`config.mk`:
```
export PLATFORM = asap7
export DESIGN_NAME = multicycle_controller
export DESIGN_NICKNAME = d
export VERILOG_FILES = /design/src/rtl/mc_ctrl_pkg.sv /design/src/rtl/mc_ctrl_decode.sv /design/src/rtl/multicycle_controller.sv
export SDC_FILE = /design/constraint.sdc
export NUM_CORES = 1
export LEC_CHECK = 0
export BUFFER_PORTS_ARGS = -buffer_cell BUFx2_ASAP7_75t_R
export CAP_MARGIN = 20
export CORE_ASPECT_RATIO = 0.9
export CORE_MARGIN = 1.2
export CORE_UTILIZATION = 35
export CORNER = TC
export DETAILED_ROUTE_END_ITERATION = 16
export HOLD_SLACK_MARGIN = 15.0
export PLACE_DENSITY = 0.58
export SLEW_MARGIN = 20
export SYNTH_ARGS = -nofsm -noshare
export SYNTH_HDL_FRONTEND = slang
export SYNTH_HIERARCHICAL = 1
export SYNTH_MINIMUM_KEEP_SIZE = 0
export SYNTH_SLANG_ARGS = --single-unit
```
`constraint.sdc`:
```
# times in ps, capacitances in fF
create_clock -name clk -period 420 [get_ports clk]
set_input_delay 84 -clock clk [delete_from_list [all_inputs] [get_ports clk]]
set_output_delay 84 -clock clk [all_outputs]
set_load 5 [all_outputs]
```
`src/rtl/mc_ctrl_pkg.sv`:
```
// Shared definitions for the multi-cycle CPU main controller: state
// encoding, OpCode/Funct values, ALUOp codes and mux-select encodings.
// ALUOp codes here are also consumed by the ALU-control decoder.
package mc_ctrl_pkg;

    typedef enum logic [4:0] {
        S_IF, S_ID, S_EX_R, S_WB_R, S_EX_I, S_WB_I,
        S_MEM_ADDR, S_MEM_RD, S_WB_LW, S_MEM_WR,
        S_BR, S_JMP, S_JAL, S_JR, S_JALR, S_LUI, S_TRAP
    } state_t;

    localparam logic [5:0] OP_RTYPE = 6'h00;
    localparam logic [5:0] OP_J     = 6'h02;
    localparam logic [5:0] OP_JAL   = 6'h03;
    localparam logic [5:0] OP_BEQ   = 6'h04;
    localparam logic [5:0] OP_ADDI  = 6'h08;
    localparam logic [5:0] OP_ADDIU = 6'h09;
    localparam logic [5:0] OP_SLTI  = 6'h0a;
    localparam logic [5:0] OP_SLTIU = 6'h0b;
    localparam logic [5:0] OP_ANDI  = 6'h0c;
    localparam logic [5:0] OP_LUI   = 6'h0f;
    localparam logic [5:0] OP_LW    = 6'h23;
    localparam logic [5:0] OP_SW    = 6'h2b;

    localparam logic [5:0] FN_SLL  = 6'h00;
    localparam logic [5:0] FN_SRL  = 6'h02;
    localparam logic [5:0] FN_SRA  = 6'h03;
    localparam logic [5:0] FN_JR   = 6'h08;
    localparam logic [5:0] FN_JALR = 6'h09;

    localparam logic [3:0] ALU_ADD   = 4'd0;
    localparam logic [3:0] ALU_BEQ   = 4'd1;
    localparam logic [3:0] ALU_RTYPE = 4'd2;
    localparam logic [3:0] ALU_ADDIU = 4'd3;
    localparam logic [3:0] ALU_ANDI  = 4'd4;
    localparam logic [3:0] ALU_SLTI  = 4'd5;
    localparam logic [3:0] ALU_SLTIU = 4'd6;

    localparam logic [1:0] DST_RT = 2'd0;
    localparam logic [1:0] DST_RD = 2'd1;
    localparam logic [1:0] DST_RA = 2'd2;

    localparam logic [1:0] MTR_ALU = 2'd0;
    localparam logic [1:0] MTR_MDR = 2'd1;
    localparam logic [1:0] MTR_PC  = 2'd2;
    localparam logic [1:0] MTR_LUI = 2'd3;

    localparam logic [1:0] SRCA_PC    = 2'd0;
    localparam logic [1:0] SRCA_A     = 2'd1;
    localparam logic [1:0] SRCA_SHAMT = 2'd2;

    localparam logic [1:0] SRCB_B      = 2'd0;
    localparam logic [1:0] SRCB_FOUR   = 2'd1;
    localparam logic [1:0] SRCB_IMM    = 2'd2;
    localparam logic [1:0] SRCB_IMM_SH = 2'd3;

    localparam logic [1:0] PCS_ALU    = 2'd0;
    localparam logic [1:0] PCS_ALUOUT = 2'd1;
    localparam logic [1:0] PCS_JUMP   = 2'd2;
    localparam logic [1:0] PCS_REG    = 2'd3;

    typedef struct packed {
        logic       pc_write;
        logic       pc_write_cond;
        logic       iord;
        logic       mem_read;
        logic       mem_write;
        logic       ir_write;
        logic       reg_write;
        logic [1:0] reg_dst;
        logic [1:0] mem_to_reg;
        logic [1:0] alu_src_a;
        logic [1:0] alu_src_b;
        logic       ext_op;
        logic [3:0] alu_op;
        logic [1:0] pc_source;
    } ctrl_t;

    // R-type functions the datapath implements; anything else is
    // treated as illegal when trapping is enabled.
    function automatic logic funct_ok(input logic [5:0] f);
        case (f)
            6'h00, 6'h02, 6'h03, 6'h04, 6'h06, 6'h07,
            6'h08, 6'h09, 6'h20, 6'h21, 6'h22, 6'h23,
            6'h24, 6'h25, 6'h26, 6'h27, 6'h2a, 6'h2b:
                funct_ok = 1'b1;
            default: funct_ok = 1'b0;
        endcase
    endfunction

endpackage

```
`src/rtl/mc_ctrl_decode.sv`:
```
// Combinational Moore output decode: {state, OpCode, Funct} -> control
// bundle. Ports: state, OpCode, Funct in; ctrl (ctrl_t) out.
module mc_ctrl_decode
    import mc_ctrl_pkg::*;
(
    input  state_t     state,
    input  logic [5:0] OpCode,
    input  logic [5:0] Funct,
    output ctrl_t      ctrl
);

    always_comb begin
        ctrl = '0;
        case (state)
            S_IF: begin
                ctrl.mem_read  = 1'b1;
                ctrl.ir_write  = 1'b1;
                ctrl.alu_src_b = SRCB_FOUR;
                ctrl.pc_write  = 1'b1;
            end
            S_ID: begin
                // Branch target precomputed into ALUOut.
                ctrl.alu_src_b = SRCB_IMM_SH;
                ctrl.ext_op    = 1'b1;
            end
            S_EX_R: begin
                ctrl.alu_src_b = SRCB_B;
                ctrl.alu_op    = ALU_RTYPE;
                ctrl.alu_src_a = (Funct == FN_SLL || Funct == FN_SRL ||
                                  Funct == FN_SRA) ? SRCA_SHAMT : SRCA_A;
            end
            S_WB_R: begin
                ctrl.reg_dst   = DST_RD;
                ctrl.reg_write = 1'b1;
            end
            S_EX_I: begin
                ctrl.alu_src_a = SRCA_A;
                ctrl.alu_src_b = SRCB_IMM;
                ctrl.ext_op    = (OpCode != OP_ANDI);
                case (OpCode)
                    OP_ANDI:  ctrl.alu_op = ALU_ANDI;
                    OP_SLTI:  ctrl.alu_op = ALU_SLTI;
                    OP_SLTIU: ctrl.alu_op = ALU_SLTIU;
                    default:  ctrl.alu_op = ALU_ADDIU;
                endcase
            end
            S_WB_I: ctrl.reg_write = 1'b1;
            S_MEM_ADDR: begin
                ctrl.alu_src_a = SRCA_A;
                ctrl.alu_src_b = SRCB_IMM;
                ctrl.ext_op    = 1'b1;
            end
            S_MEM_RD: begin
                ctrl.mem_read = 1'b1;
                ctrl.iord     = 1'b1;
            end
            S_WB_LW: begin
                ctrl.mem_to_reg = MTR_MDR;
                ctrl.reg_write  = 1'b1;
            end
            S_MEM_WR: begin
                ctrl.mem_write = 1'b1;
                ctrl.iord      = 1'b1;
            end
            S_BR: begin
                ctrl.alu_src_a     = SRCA_A;
                ctrl.alu_op        = ALU_BEQ;
                ctrl.pc_source     = PCS_ALUOUT;
                ctrl.pc_write_cond = 1'b1;
            end
            S_JMP: begin
                ctrl.pc_source = PCS_JUMP;
                ctrl.pc_write  = 1'b1;
            end
            S_JAL: begin
                ctrl.pc_source  = PCS_JUMP;
                ctrl.pc_write   = 1'b1;
                ctrl.reg_dst    = DST_RA;
                ctrl.mem_to_reg = MTR_PC;
                ctrl.reg_write  = 1'b1;
            end
            S_JR: begin
                ctrl.pc_source = PCS_REG;
                ctrl.pc_write  = 1'b1;
            end
            S_JALR: begin
                ctrl.pc_source  = PCS_REG;
                ctrl.pc_write   = 1'b1;
                ctrl.reg_dst    = DST_RD;
                ctrl.mem_to_reg = MTR_PC;
                ctrl.reg_write  = 1'b1;
            end
            S_LUI: begin
                ctrl.mem_to_reg = MTR_LUI;
                ctrl.reg_write  = 1'b1;
            end
            default: ctrl = '0;
        endcase
    end

endmodule

```
`src/rtl/multicycle_controller.sv`:
```
// Main control FSM of the multi-cycle CPU: state register, dispatch,
// retired-instruction counter. Ports: clk, reset (sync, high), OpCode,
// Funct, Zero in; datapath enables/selects, ALUOp, InstrRetired out.
// MC_CTRL_ILLEGAL_TRAP_EN: undecoded instructions enter TRAP and drive
// IllegalInst; otherwise they retire as NOPs.
module multicycle_controller
    import mc_ctrl_pkg::*;
#(
    parameter int INSTR_CNT_W = 32
) (
    input  logic                   clk,
    input  logic                   reset,
    input  logic [5:0]             OpCode,
    input  logic [5:0]             Funct,
    input  logic                   Zero,
    output logic                   PCWrite,
    output logic                   PCWriteCond,
    output logic                   IorD,
    output logic                   MemRead,
    output logic                   MemWrite,
    output logic                   IRWrite,
    output logic                   RegWrite,
    output logic [1:0]             RegDst,
    output logic [1:0]             MemtoReg,
    output logic [1:0]             ALUSrcA,
    output logic [1:0]             ALUSrcB,
    output logic                   ExtOp,
    output logic [3:0]             ALUOp,
    output logic [1:0]             PCSource,
`ifdef MC_CTRL_ILLEGAL_TRAP_EN
    output logic                   IllegalInst,
`endif
    output logic [INSTR_CNT_W-1:0] InstrRetired
);

    state_t state, state_next;
    logic   retire;
    ctrl_t  ctrl, ctrl_q;

    // Zero qualifies PCWriteCond inside the datapath, not here.
    logic unused_zero;
    assign unused_zero = Zero;

    always_ff @(posedge clk) begin
        if (reset) begin
            state        <= S_IF;
            InstrRetired <= '0;
        end else begin
            state <= state_next;
            if (retire)
                InstrRetired <= InstrRetired + INSTR_CNT_W'(1);
        end
    end

    always_comb begin
        state_next = state;
        retire     = 1'b0;
        case (state)
            S_IF: state_next = S_ID;
            S_ID: begin
                case (OpCode)
                    OP_RTYPE: begin
                        if (Funct == FN_JR)
                            state_next = S_JR;
                        else if (Funct == FN_JALR)
                            state_next = S_JALR;
`ifdef MC_CTRL_ILLEGAL_TRAP_EN
                        else if (!funct_ok(Funct))
                            state_next = S_TRAP;
`endif
                        else
                            state_next = S_EX_R;
                    end
                    OP_LW, OP_SW: state_next = S_MEM_ADDR;
                    OP_BEQ:       state_next = S_BR;
                    OP_J:         state_next = S_JMP;
                    OP_JAL:       state_next = S_JAL;
                    OP_LUI:       state_next = S_LUI;
                    OP_ADDI, OP_ADDIU, OP_ANDI,
                    OP_SLTI, OP_SLTIU:
                                  state_next = S_EX_I;
                    default: begin
`ifdef MC_CTRL_ILLEGAL_TRAP_EN
                        state_next = S_TRAP;
`else
                        state_next = S_IF;
                        retire     = 1'b1;
`endif
                    end
                endcase
            end
            S_EX_R:     state_next = S_WB_R;
            S_EX_I:     state_next = S_WB_I;
            S_MEM_ADDR: state_next = (OpCode == OP_LW) ? S_MEM_RD : S_MEM_WR;
            S_MEM_RD:   state_next = S_WB_LW;
            S_WB_R, S_WB_I, S_WB_LW, S_MEM_WR, S_BR,
            S_JMP, S_JAL, S_JR, S_JALR, S_LUI: begin
                state_next = S_IF;
                retire     = 1'b1;
            end
            S_TRAP:  state_next = S_TRAP;
            default: state_next = S_IF;
        endcase
    end

    mc_ctrl_decode u_decode (
        .state  (state),
        .OpCode (OpCode),
        .Funct  (Funct),
        .ctrl   (ctrl)
    );

    // Outputs are forced quiet for the whole reset window, including the
    // first cycle when the state register may still hold a stale state.
    assign ctrl_q = reset ? '0 : ctrl;

    assign PCWrite     = ctrl_q.pc_write;
    assign PCWriteCond = ctrl_q.pc_write_cond;
    assign IorD        = ctrl_q.iord;
    assign MemRead     = ctrl_q.mem_read;
    assign MemWrite    = ctrl_q.mem_write;
    assign IRWrite     = ctrl_q.ir_write;
    assign RegWrite    = ctrl_q.reg_write;
    assign RegDst      = ctrl_q.reg_dst;
    assign MemtoReg    = ctrl_q.mem_to_reg;
    assign ALUSrcA     = ctrl_q.alu_src_a;
    assign ALUSrcB     = ctrl_q.alu_src_b;
    assign ExtOp       = ctrl_q.ext_op;
    assign ALUOp       = ctrl_q.alu_op;
    assign PCSource    = ctrl_q.pc_source;
`ifdef MC_CTRL_ILLEGAL_TRAP_EN
    assign IllegalInst = !reset && (state == S_TRAP);
`endif

endmodule

```
==> impl_metrics.csv, run 1 <==
group,metric,value,unit
yosys,avgSynthCellArea,0.1131,um^2
timing,skew,3.934,ps
yosys,ys_seq_elements,37,
yosys,synth_top_area_frac,0.2509,
cells_and_area,layout_common_cells,"BUFx2, INVx1, DFFHQNx1, AND2x2, AND3x1",
worst_hold_path,hold_class,"flop to flop",
placement,gp_congestion,0.5280,
grt,grt_usage,0.06158,
die,die_y,12.92,um
timing,hold_violations,0,
power,seq_power_share,0.463,
outcome,status,"finished, final reports clean",
route,final_antenna_net_count,0,
timing,fmax,2477,MHz
yosys,synthCells,380,
route,vias,3505,
placement,dp.cells,513,
clocking,cts_tree,"built",
yosys,ys_seq_area_frac,0.2509,
route,finalWirelength,908,um
timing,period_needed,403.7,ps
yosys,synth_cell_types,43,
clocking,clockBufferDepth,2,
cells_and_area,fillers,653,
die,coreArea,119.1,um^2
die,io_pins,69,
power,pwr-share-clk,0.339,
cells_and_area,syn_to_final_growth,16.96,%
clocking,cts_num_sinks,37,
yosys,synth_area,43.00,um^2
power,intPower,0.0001685,W
grt,grt_start_max_net_pins,25,
placement,numPortBuffers,66,
route,via_per_inst,6.727,
cells_and_area,finalInstanceArea,50.29,um^2
die,dieArea,181.9,um^2
grt,grt_pass1_vias,3353,
cells_and_area,layout_commonest_cell,"BUFx2",
clocking,cts-htree-levels,2,
power,p_comb_frac,0.197,
power,p_switching,0.00006229,W
grt,grt_pass1_wl,1515,um
critical_path,crit_path_start_kind,"flop",
critical_path,cp.arrival,320,ps
route,first_iter_violations,81,
cells_and_area,final_util,0.4222,
timing,drv_slew,0,
cells_and_area,instances_no_fill,521,
route,route.detailed.wl_per_inst,1.743,um
placement,hpwl,710.5,um
clocking,cts_buffers,5,
cells_and_area,n_antenna_cell,0,
die,die_x,14.08,um
yosys,synth_nets,395,
timing,maxSlewHeadroom,0.5786,
clocking,root_buffer,"BUFx4",
critical_path,cp-end-kind,"output pin",
die,start_util,0.3609,
timing,tightestPinTransition,134.9,ps
power,leakagePower,50.22,nW
cells_and_area,nNetsFinal,459,
critical_path,crit_type,"flop to output pin",
power,powerDensity,4591,mW/mm^2
cells_and_area,layout-drive-gt1-share,0.4427,
timing,setup_viol,0,
timing,final_min_period_over_clock_period,0.9612,
critical_path,cp_data_required_time,336,ps
route,drc,0,
placement,placed_area,49.21,um^2
clocking,postCtsSetupBuffers,0,
critical_path,reg2reg_setup_slack,78,ps
yosys,yosysWarnings,33,
run,drv_cap,0,
timing,rsz0062_at_grt,"false",
die,rows,38,
critical_path,cp_max_fo,9,
yosys,synth_area_leaders,"DFFHQNx1, AND2x2, INVx1",
grt,grt.overflow.total,0,
clocking,insertion_delay,56,ps
yosys,yosys.area.top_type,"DFFHQNx1",
route,drt-pass1-iter-count,4,
power,ir_drop,1830,uV
clocking,path_clk_slew,23,ps
power,sw_frac_of_total,0.2698,
timing,setup_tns,0,ps
## cell type report
type / instances / area, um^2 / share of cell area
sequential: 37 / 10.82 / 0.2151
inverter: 64 / 2.901 / 0.05770
tap: 76 / 2.216 / 0.04407
timing repair buffer: 77 / 5.774 / 0.1148
tie: 1 / 0.04374 / 0.0008698
clock buffer: 8 / 0.9914 / 0.01972
multi-input combinational: 258 / 27.54 / 0.5477
## worst paths after layout
kind / depth (start not counted) / end / from
worst max-delay path: 8 / ExtOp / state[0]$_SDFF_PP0_
worst min-delay path: 1 / InstrRetired[5]$_SDFFE_PP0P_ / InstrRetired[5]$_SDFFE_PP0P_
worst max register to register: 6 / InstrRetired[12]$_SDFFE_PP0P_ / state[0]$_SDFF_PP0_
worst min register to register: 1 / InstrRetired[5]$_SDFFE_PP0P_ / InstrRetired[5]$_SDFFE_PP0P_
## worst max-delay path, cell delays in order (launching register included)
cell	delay (ps)
DFFHQNx1	74
INVx3	30
BUFx3	31
INVx1	13
AND2x2	20
OA21x2	26
AND2x4	20
AND2x2	18
BUFx2	28
## cells in the mapped netlist, drive strengths merged
cell	number
INV	64
DFFHQN	37
AND2	36
AND3	30
OR3	21
BUF	20
OA21	19
OR2	19
OR4	19
AO21	14
NOR2	14
OAI21	12
OA211	11
AND4	10
OR5	8
AOI21	6
NAND2	6
XNOR2	5
AND5	4
AO31	4
AOI211	4
NOR3	4
AO22	3
AO32	2
AOI22	2
AO221	1
AOI221	1
OA22	1
OA31	1
TIELO	1
XOR2	1
## sequential cells by signal, summed over array words and instances (netlist names)
name,cells
InstrRetired,32
state,5
## what timing repair did
| item | 4_1_cts | 5_1_grt |
|---|---|---|
| hold buffers | 0 | 0 |
| resized for setup | 2 | 4 |
| endpoints found under the setup margin | 3 | 6 |
## metal layers
layer	track usage	vias to the layer above	wire, um
M1	-	1444	-
M2	0.1418	1854	386
M3	0.1209	162	426
M4	0.01976	45	64
M5	0.01752	0	30
M6	0	0	0
M7	0	-	0
## cell families (layout without fill, tap and decap cells)
group | after synthesis | after routing | share of synthesized area
xor+xnor | 6 | 6 | 0.02272
compound gates | 81 | 81 | 0.2289
flops | 37 | 37 | 0.2509
simple gates | 171 | 171 | 0.3889
buf+inv | 84 | 149 | 0.1075
other cells | 1 | 1 | 0.001017
## through the flow
stage / hold slack [ps] / worst slack, ps / total power (W)
2_1_floorplan: 54.55 / 72.85 / 0.0001483
4_1_cts: 57.29 / 7.010 / 0.0002325
5_1_grt: 57.59 / 3.291 / 0.0002381
3_5_place_dp: 57.63 / 43.89 / 0.0001570
6_report: 56.81 / 16.28 / 0.0002309
3_3_place_gp: 56.49 / 43.80 / 0.0001567
## power by group through the flow
stage           clock, W  combinational, W  sequential, W
2_1_floorplan          0         0.0000372       0.000111
3_3_place_gp           0         0.0000455       0.000111
3_5_place_dp           0         0.0000457       0.000111
4_1_cts        0.0000798         0.0000458       0.000107
5_1_grt        0.0000830         0.0000481       0.000107
6_report       0.0000784         0.0000455       0.000107
Note: power is estimated with default switching activity, not from simulation.
==> inputs of run 2 (changes only) <==
BUFFER_PORTS_ARGS = not set   (was -buffer_cell BUFx2_ASAP7_75t_R)
DONT_BUFFER_PORTS = 1   (was not set)
GPL_TIMING_DRIVEN = 0   (was not set)
PLACE_DENSITY = 0.52   (was 0.58)
SETUP_SLACK_MARGIN = 20.0   (was not set)
==> run 2 against run 1 <==
Net effect: global-route usage is 0.27 points higher; routed wire length is 7.3% higher; count of clock-buffer cells in the layout stayed put; combinational power is 9.9% lower; total power is 2.1% lower; clock power hardly changed; cell count is 11% lower; hold slack worse by 5.9 ps; first-iteration DRC count is 41% lower; maximum frequency is 4.3% higher; largest cell class unchanged; setup slack better by 17 ps; via count is 5.4% lower.
==> impl_metrics.csv, run 2 (synthesis gave the netlist of run 1 again) <==
group,metric,value,unit
critical_path,reg2reg_depth,8,
power,p_switching,0.00005977,W
die,dieArea,181.9,um^2
cells_and_area,n_antenna_cell,0,
timing,hold_violations,0,
grt,m2_usage,0.1488,
grt,grt_pass1_vias,3078,
cells_and_area,layout-drive-gt1-share,0.3634,
timing,skew,3.711,ps
timing,maxSlewHeadroom,0.7732,
worst_hold_path,hold_start,"reset",
cells_and_area,largest_reg_flops,32,
grt,grt_pass1_wl,1520,um
grt,use_m4,0.02372,
route,first_iter_violations,48,
timing,fmax,2584,MHz
timing,rsz0062_at_grt,"true",
route,vias,3317,
critical_path,cp_max_fo,10,
placement,gp_congestion,0.5220,
power,leakagePower,43.98,nW
timing,setup_viol,0,
route,drt-pass1-iter-count,4,
timing,setup_tns,0,ps
clocking,cts_num_sinks,37,
cells_and_area,fillers,611,
critical_path,crit_path_start_kind,"flop",
placement,dp.cells,456,
run,drv_cap,0,
die,die_x,14.08,um
power,sw_frac_of_total,0.2644,
critical_path,cp_data_required_time,336,ps
cells_and_area,nNetsFinal,402,
die,start_util,0.3609,
clocking,clockBufferDepth,2,
grt,use_m3,0.1235,
power,seq_power_share,0.473,
cells_and_area,layout_common_cells,"INVx1, DFFHQNx1, AND2x2, AND3x1, OR3x1",
timing,hold_slack,50.87,ps
timing,final_min_period_over_clock_period,0.9214,
cells_and_area,instances_no_fill,464,
grt,grt.overflow.total,0,
grt,grt_usage,0.06425,
route,drc,0,
timing,drv_slew,0,
clocking,cts-htree-levels,2,
route,final_antenna_net_count,0,
power,ir_drop,1525,uV
power,finalPower,0.0002260,W
route,route.detailed.wl_per_inst,2.099,um
clocking,cts_hold_buffers,0,
critical_path,cp-end-kind,"output pin",
clocking,cts_buffers,5,
timing,setup_ws,33.01,ps
die,rows,38,
placement,hpwl,753.5,um
die,io_pins,69,
critical_path,crit_path_start,"state[4]$_SDFF_PP0_",
power,p_comb_frac,0.181,
critical_path,crit_type,"flop to output pin",
cells_and_area,layout_commonest_cell,"INVx1",
cells_and_area,reg_top3,"InstrRetired x32, state x5",
grt,grt_start_max_net_pins,12,
timing,tightestPinTransition,72.58,ps
route,via_per_inst,7.149,
critical_path,cp.arrival,303,ps
clocking,path_clk_slew,22,ps
placement,numPortBuffers,0,
power,pwr-share-clk,0.346,
timing,period_needed,387.0,ps
power,intPower,0.0001662,W
clocking,cts_tree,"built",
power,powerDensity,4881,mW/mm^2
clocking,postCtsSetupBuffers,0,
clocking,root_buffer,"BUFx4",
worst_hold_path,holdPathStages,3,
die,coreArea,119.1,um^2
worst_hold_path,hold_class,"primary input to flop",
outcome,status,"finished, final reports clean",
grt,busiest_layer,"M2",
die,die_y,12.92,um
critical_path,rr_startpoint,"state[0]$_SDFF_PP0_",
placement,dp_slack,44.68,ps
cells_and_area,syn_to_final_growth,7.699,%
route,finalWirelength,974,um
cells_and_area,top_register,"InstrRetired",
clocking,insertion_delay,56,ps
run 2: cell types whose count changed in the layout (fill, tap and decap cells not counted), sizes merged:
cell / delta
BUF: -57
run 2: through the flow:
stage	utilization	cell area, um^2
floorplan	-	43.00
global placement	0.3796	45.21
detailed placement	0.3796	45.21
CTS	0.3881	46.23
global route	0.3887	46.31
finish	0.3887	46.31
run 2: layout make-up:
cell class | count | area (um^2) | area share
Clock buffer | 8 | 0.9914 | 0.02141
Tie cell | 1 | 0.04374 | 0.0009446
Buffer | 20 | 1.779 | 0.03841
Sequential cell | 37 | 10.82 | 0.2336
Multi-Input combinational cell | 258 | 27.54 | 0.5948
Inverter | 64 | 2.916 | 0.06297
Tap cell | 76 | 2.216 | 0.04786
run 2: path summary, 6_finish.rpt:
path / endpoint / slack, ps
setup reg to reg: InstrRetired[23]$_SDFFE_PP0P_ / 60
hold reg to reg: InstrRetired[5]$_SDFFE_PP0P_ / 57
hold / removal: InstrRetired[24]$_SDFFE_PP0P_ / 51
setup / recovery: ALUOp[1] / 33
run 2: what timing repair did:
action	in CTS	in global routing
gates resized for setup	2	5
endpoints found under the setup margin	3	8
pin swaps	0	0
run 2: routing by layer:
| layer | part of all wire | routed length [um] |
|---|---|---|
| M7 | 0 | 0 |
| M6 | 0 | 0 |
| M5 | 0.037 | 36 |
| M4 | 0.094 | 92 |
| M3 | 0.46 | 448 |
| M2 | 0.41 | 396 |
run 2: power groups by stage:
stage               clock network (W)  logic [W]  registers [W]
floorplan                           0  0.0000372       0.000111
global placement                    0  0.0000411       0.000111
detailed placement                  0  0.0000412       0.000111
CTS                         0.0000800  0.0000413       0.000107
global route                0.0000832  0.0000432       0.000107
finish                      0.0000781  0.0000410       0.000107
run 2: critical path, cell delays in order, from the launching register on:
cell and delay [ps]:
DFFHQNx1 51, BUFx2 35, INVx3 23, NOR2x2 23, AND2x4 25, AND3x1 26, AO32x2 29, AND2x2 30
==> inputs of run 3 (changes only) <==
clock period = 450 ps   (was 420 ps; I/O delays follow)
==> run 3 against run 2 <==
Net effect: hold slack better by 5.8 ps; die area stayed put; cell count stayed put; clock power is 6.7% lower; routed wire length stayed put; register-to-register slack better by 15 ps; sequential share of layout area hardly changed; largest cell class unchanged; highest routed layer unchanged.
==> impl_metrics.csv, run 3 (synthesis gave the netlist of run 1 again) <==
group,metric,value,unit
cells_and_area,layout-drive-gt1-share,0.3505,
timing,tightestPinTransition,72.58,ps
worst_hold_path,hold_class,"flop to flop",
cells_and_area,top_register,"InstrRetired",
critical_path,reg2reg_depth,8,
timing,maxSlewHeadroom,0.7732,
critical_path,cp.arrival,322,ps
die,start_util,0.3609,
die,io_pins,69,
clocking,cts_num_sinks,37,
worst_hold_path,holdPathStages,1,
outcome,status,"finished, final reports clean",
route,via_per_inst,7.149,
critical_path,cp-end-kind,"output pin",
die,die_x,14.08,um
grt,grt_usage,0.06425,
cells_and_area,largest_reg_flops,32,
route,finalWirelength,974,um
cells_and_area,syn_to_final_growth,7.495,%
critical_path,cp_max_fo,7,
clocking,root_buffer,"BUFx4",
route,drc,0,
clocking,clockBufferDepth,2,
timing,rsz0062_at_grt,"false",
route,drt-pass1-iter-count,4,
placement,hpwl,753.5,um
critical_path,crit_path_start_kind,"flop",
timing,final_min_period_over_clock_period,0.9148,
timing,period_needed,411.7,ps
route,m2_length,396,um
route,route.detailed.wl_per_inst,2.099,um
grt,grt_start_max_net_pins,12,
route,final_antenna_net_count,0,
cells_and_area,fillers,611,
timing,hold_violations,0,
clocking,insertion_delay,56,ps
route,vias,3317,
grt,grt_pass1_vias,3078,
timing,setup_tns,0,ps
route,m3WireLength,448,um
power,ir_drop,1420,uV
cells_and_area,layout_commonest_cell,"INVx1",
cells_and_area,finalInstanceArea,46.22,um^2
die,rows,38,
clocking,cts_buffers,5,
run,drv_cap,0,
placement,placed_area,45.21,um^2
timing,skew,3.711,ps
cells_and_area,reg_top3,"InstrRetired x32, state x5",
timing,fmax,2429,MHz
power,leakagePower,43.71,nW
route,wl_m4,92,um
cells_and_area,layout_common_cells,"INVx1, DFFHQNx1, AND2x2, AND3x1, OR3x1",
clocking,path_clk_slew,22,ps
timing,setup_viol,0,
route,first_iter_violations,48,
grt,grt.overflow.total,0,
cells_and_area,nNetsFinal,402,
cells_and_area,final_util,0.3880,
clocking,cts-htree-levels,2,
cells_and_area,n_antenna_cell,0,
die,coreArea,119.1,um^2
power,powerDensity,4561,mW/mm^2
grt,grt_pass1_wl,1520,um
die,die_y,12.92,um
critical_path,cp_data_required_time,360,ps
critical_path,crit_type,"flop to output pin",
die,dieArea,181.9,um^2
timing,drv_slew,0,
placement,numPortBuffers,0,
placement,gp_congestion,0.5220,
clocking,cts_tree,"built",
[run 3: layout make-up]
class                           instances  area (um^2)  area share
Buffer                                 20        1.779     0.03849
Clock buffer                            8       0.9914     0.02145
Inverter                               64        2.858     0.06183
Multi-Input combinational cell        258        27.54      0.5959
Tie cell                                1      0.04374   0.0009464
Sequential cell                        37        10.79      0.2334
Tap cell                               76        2.216     0.04795
[run 3: metrics by stage]
stage,hold WS [ps],std cells,total power [W],setup WS [ps]
5_1_grt,56.07,464,0.0002177,28.39
6_report,56.69,464,0.0002108,38.34
3_5_place_dp,57.12,456,0.0001423,74.68
2_1_floorplan,54.55,380,0.0001384,96.85
3_3_place_gp,56.80,456,0.0001423,73.61
4_1_cts,55.97,464,0.0002129,28.98
[run 3: power by group]
group	total (W)	switching [W]	leakage, nW	internal [W]
combinational	0.0000382	0.0000222	34.3	0.0000160
clock	0.0000729	0.0000321	1.28	0.0000408
sequential	0.0000997	0.00000138	8.11	0.0000983
total	0.000211	0.0000557	43.7	0.000155
[run 3: final timing paths]
check                               startpoint                             to  slack [ps]
setup / recovery           state[2]$_SDFF_PP0_                          ExtOp          38
hold / removal    InstrRetired[5]$_SDFFE_PP0P_   InstrRetired[5]$_SDFFE_PP0P_          57
setup reg to reg           state[0]$_SDFF_PP0_  InstrRetired[23]$_SDFFE_PP0P_          75
hold reg to reg   InstrRetired[5]$_SDFFE_PP0P_   InstrRetired[5]$_SDFFE_PP0P_          57
[run 3: per-layer routing]
layer / GRT usage / share of wire / vias to the layer above
M1: - / - / 1330
M2: 0.1488 / 0.41 / 1774
M3: 0.1235 / 0.46 / 171
M4: 0.02372 / 0.094 / 42
M5: 0.01775 / 0.037 / 0
M6: 0 / 0 / 0
M7: 0 / 0 / -
[run 3: worst max-delay path, stage by stage (launching register included)]
cell      delay (ps)
DFFHQNx1          74
INVx1             49
NOR2x2            31
AND3x1            24
OR4x1             39
AND2x4            20
AND2x2            27
[run 3: repair_timing]
item | CTS | global route
endpoints found under the setup margin | 0 | 1
gates resized for setup | 0 | 1
hold buffers | 0 | 0
endpoints found under the hold margin | 0 | 0
setup buffers | 0 | 0
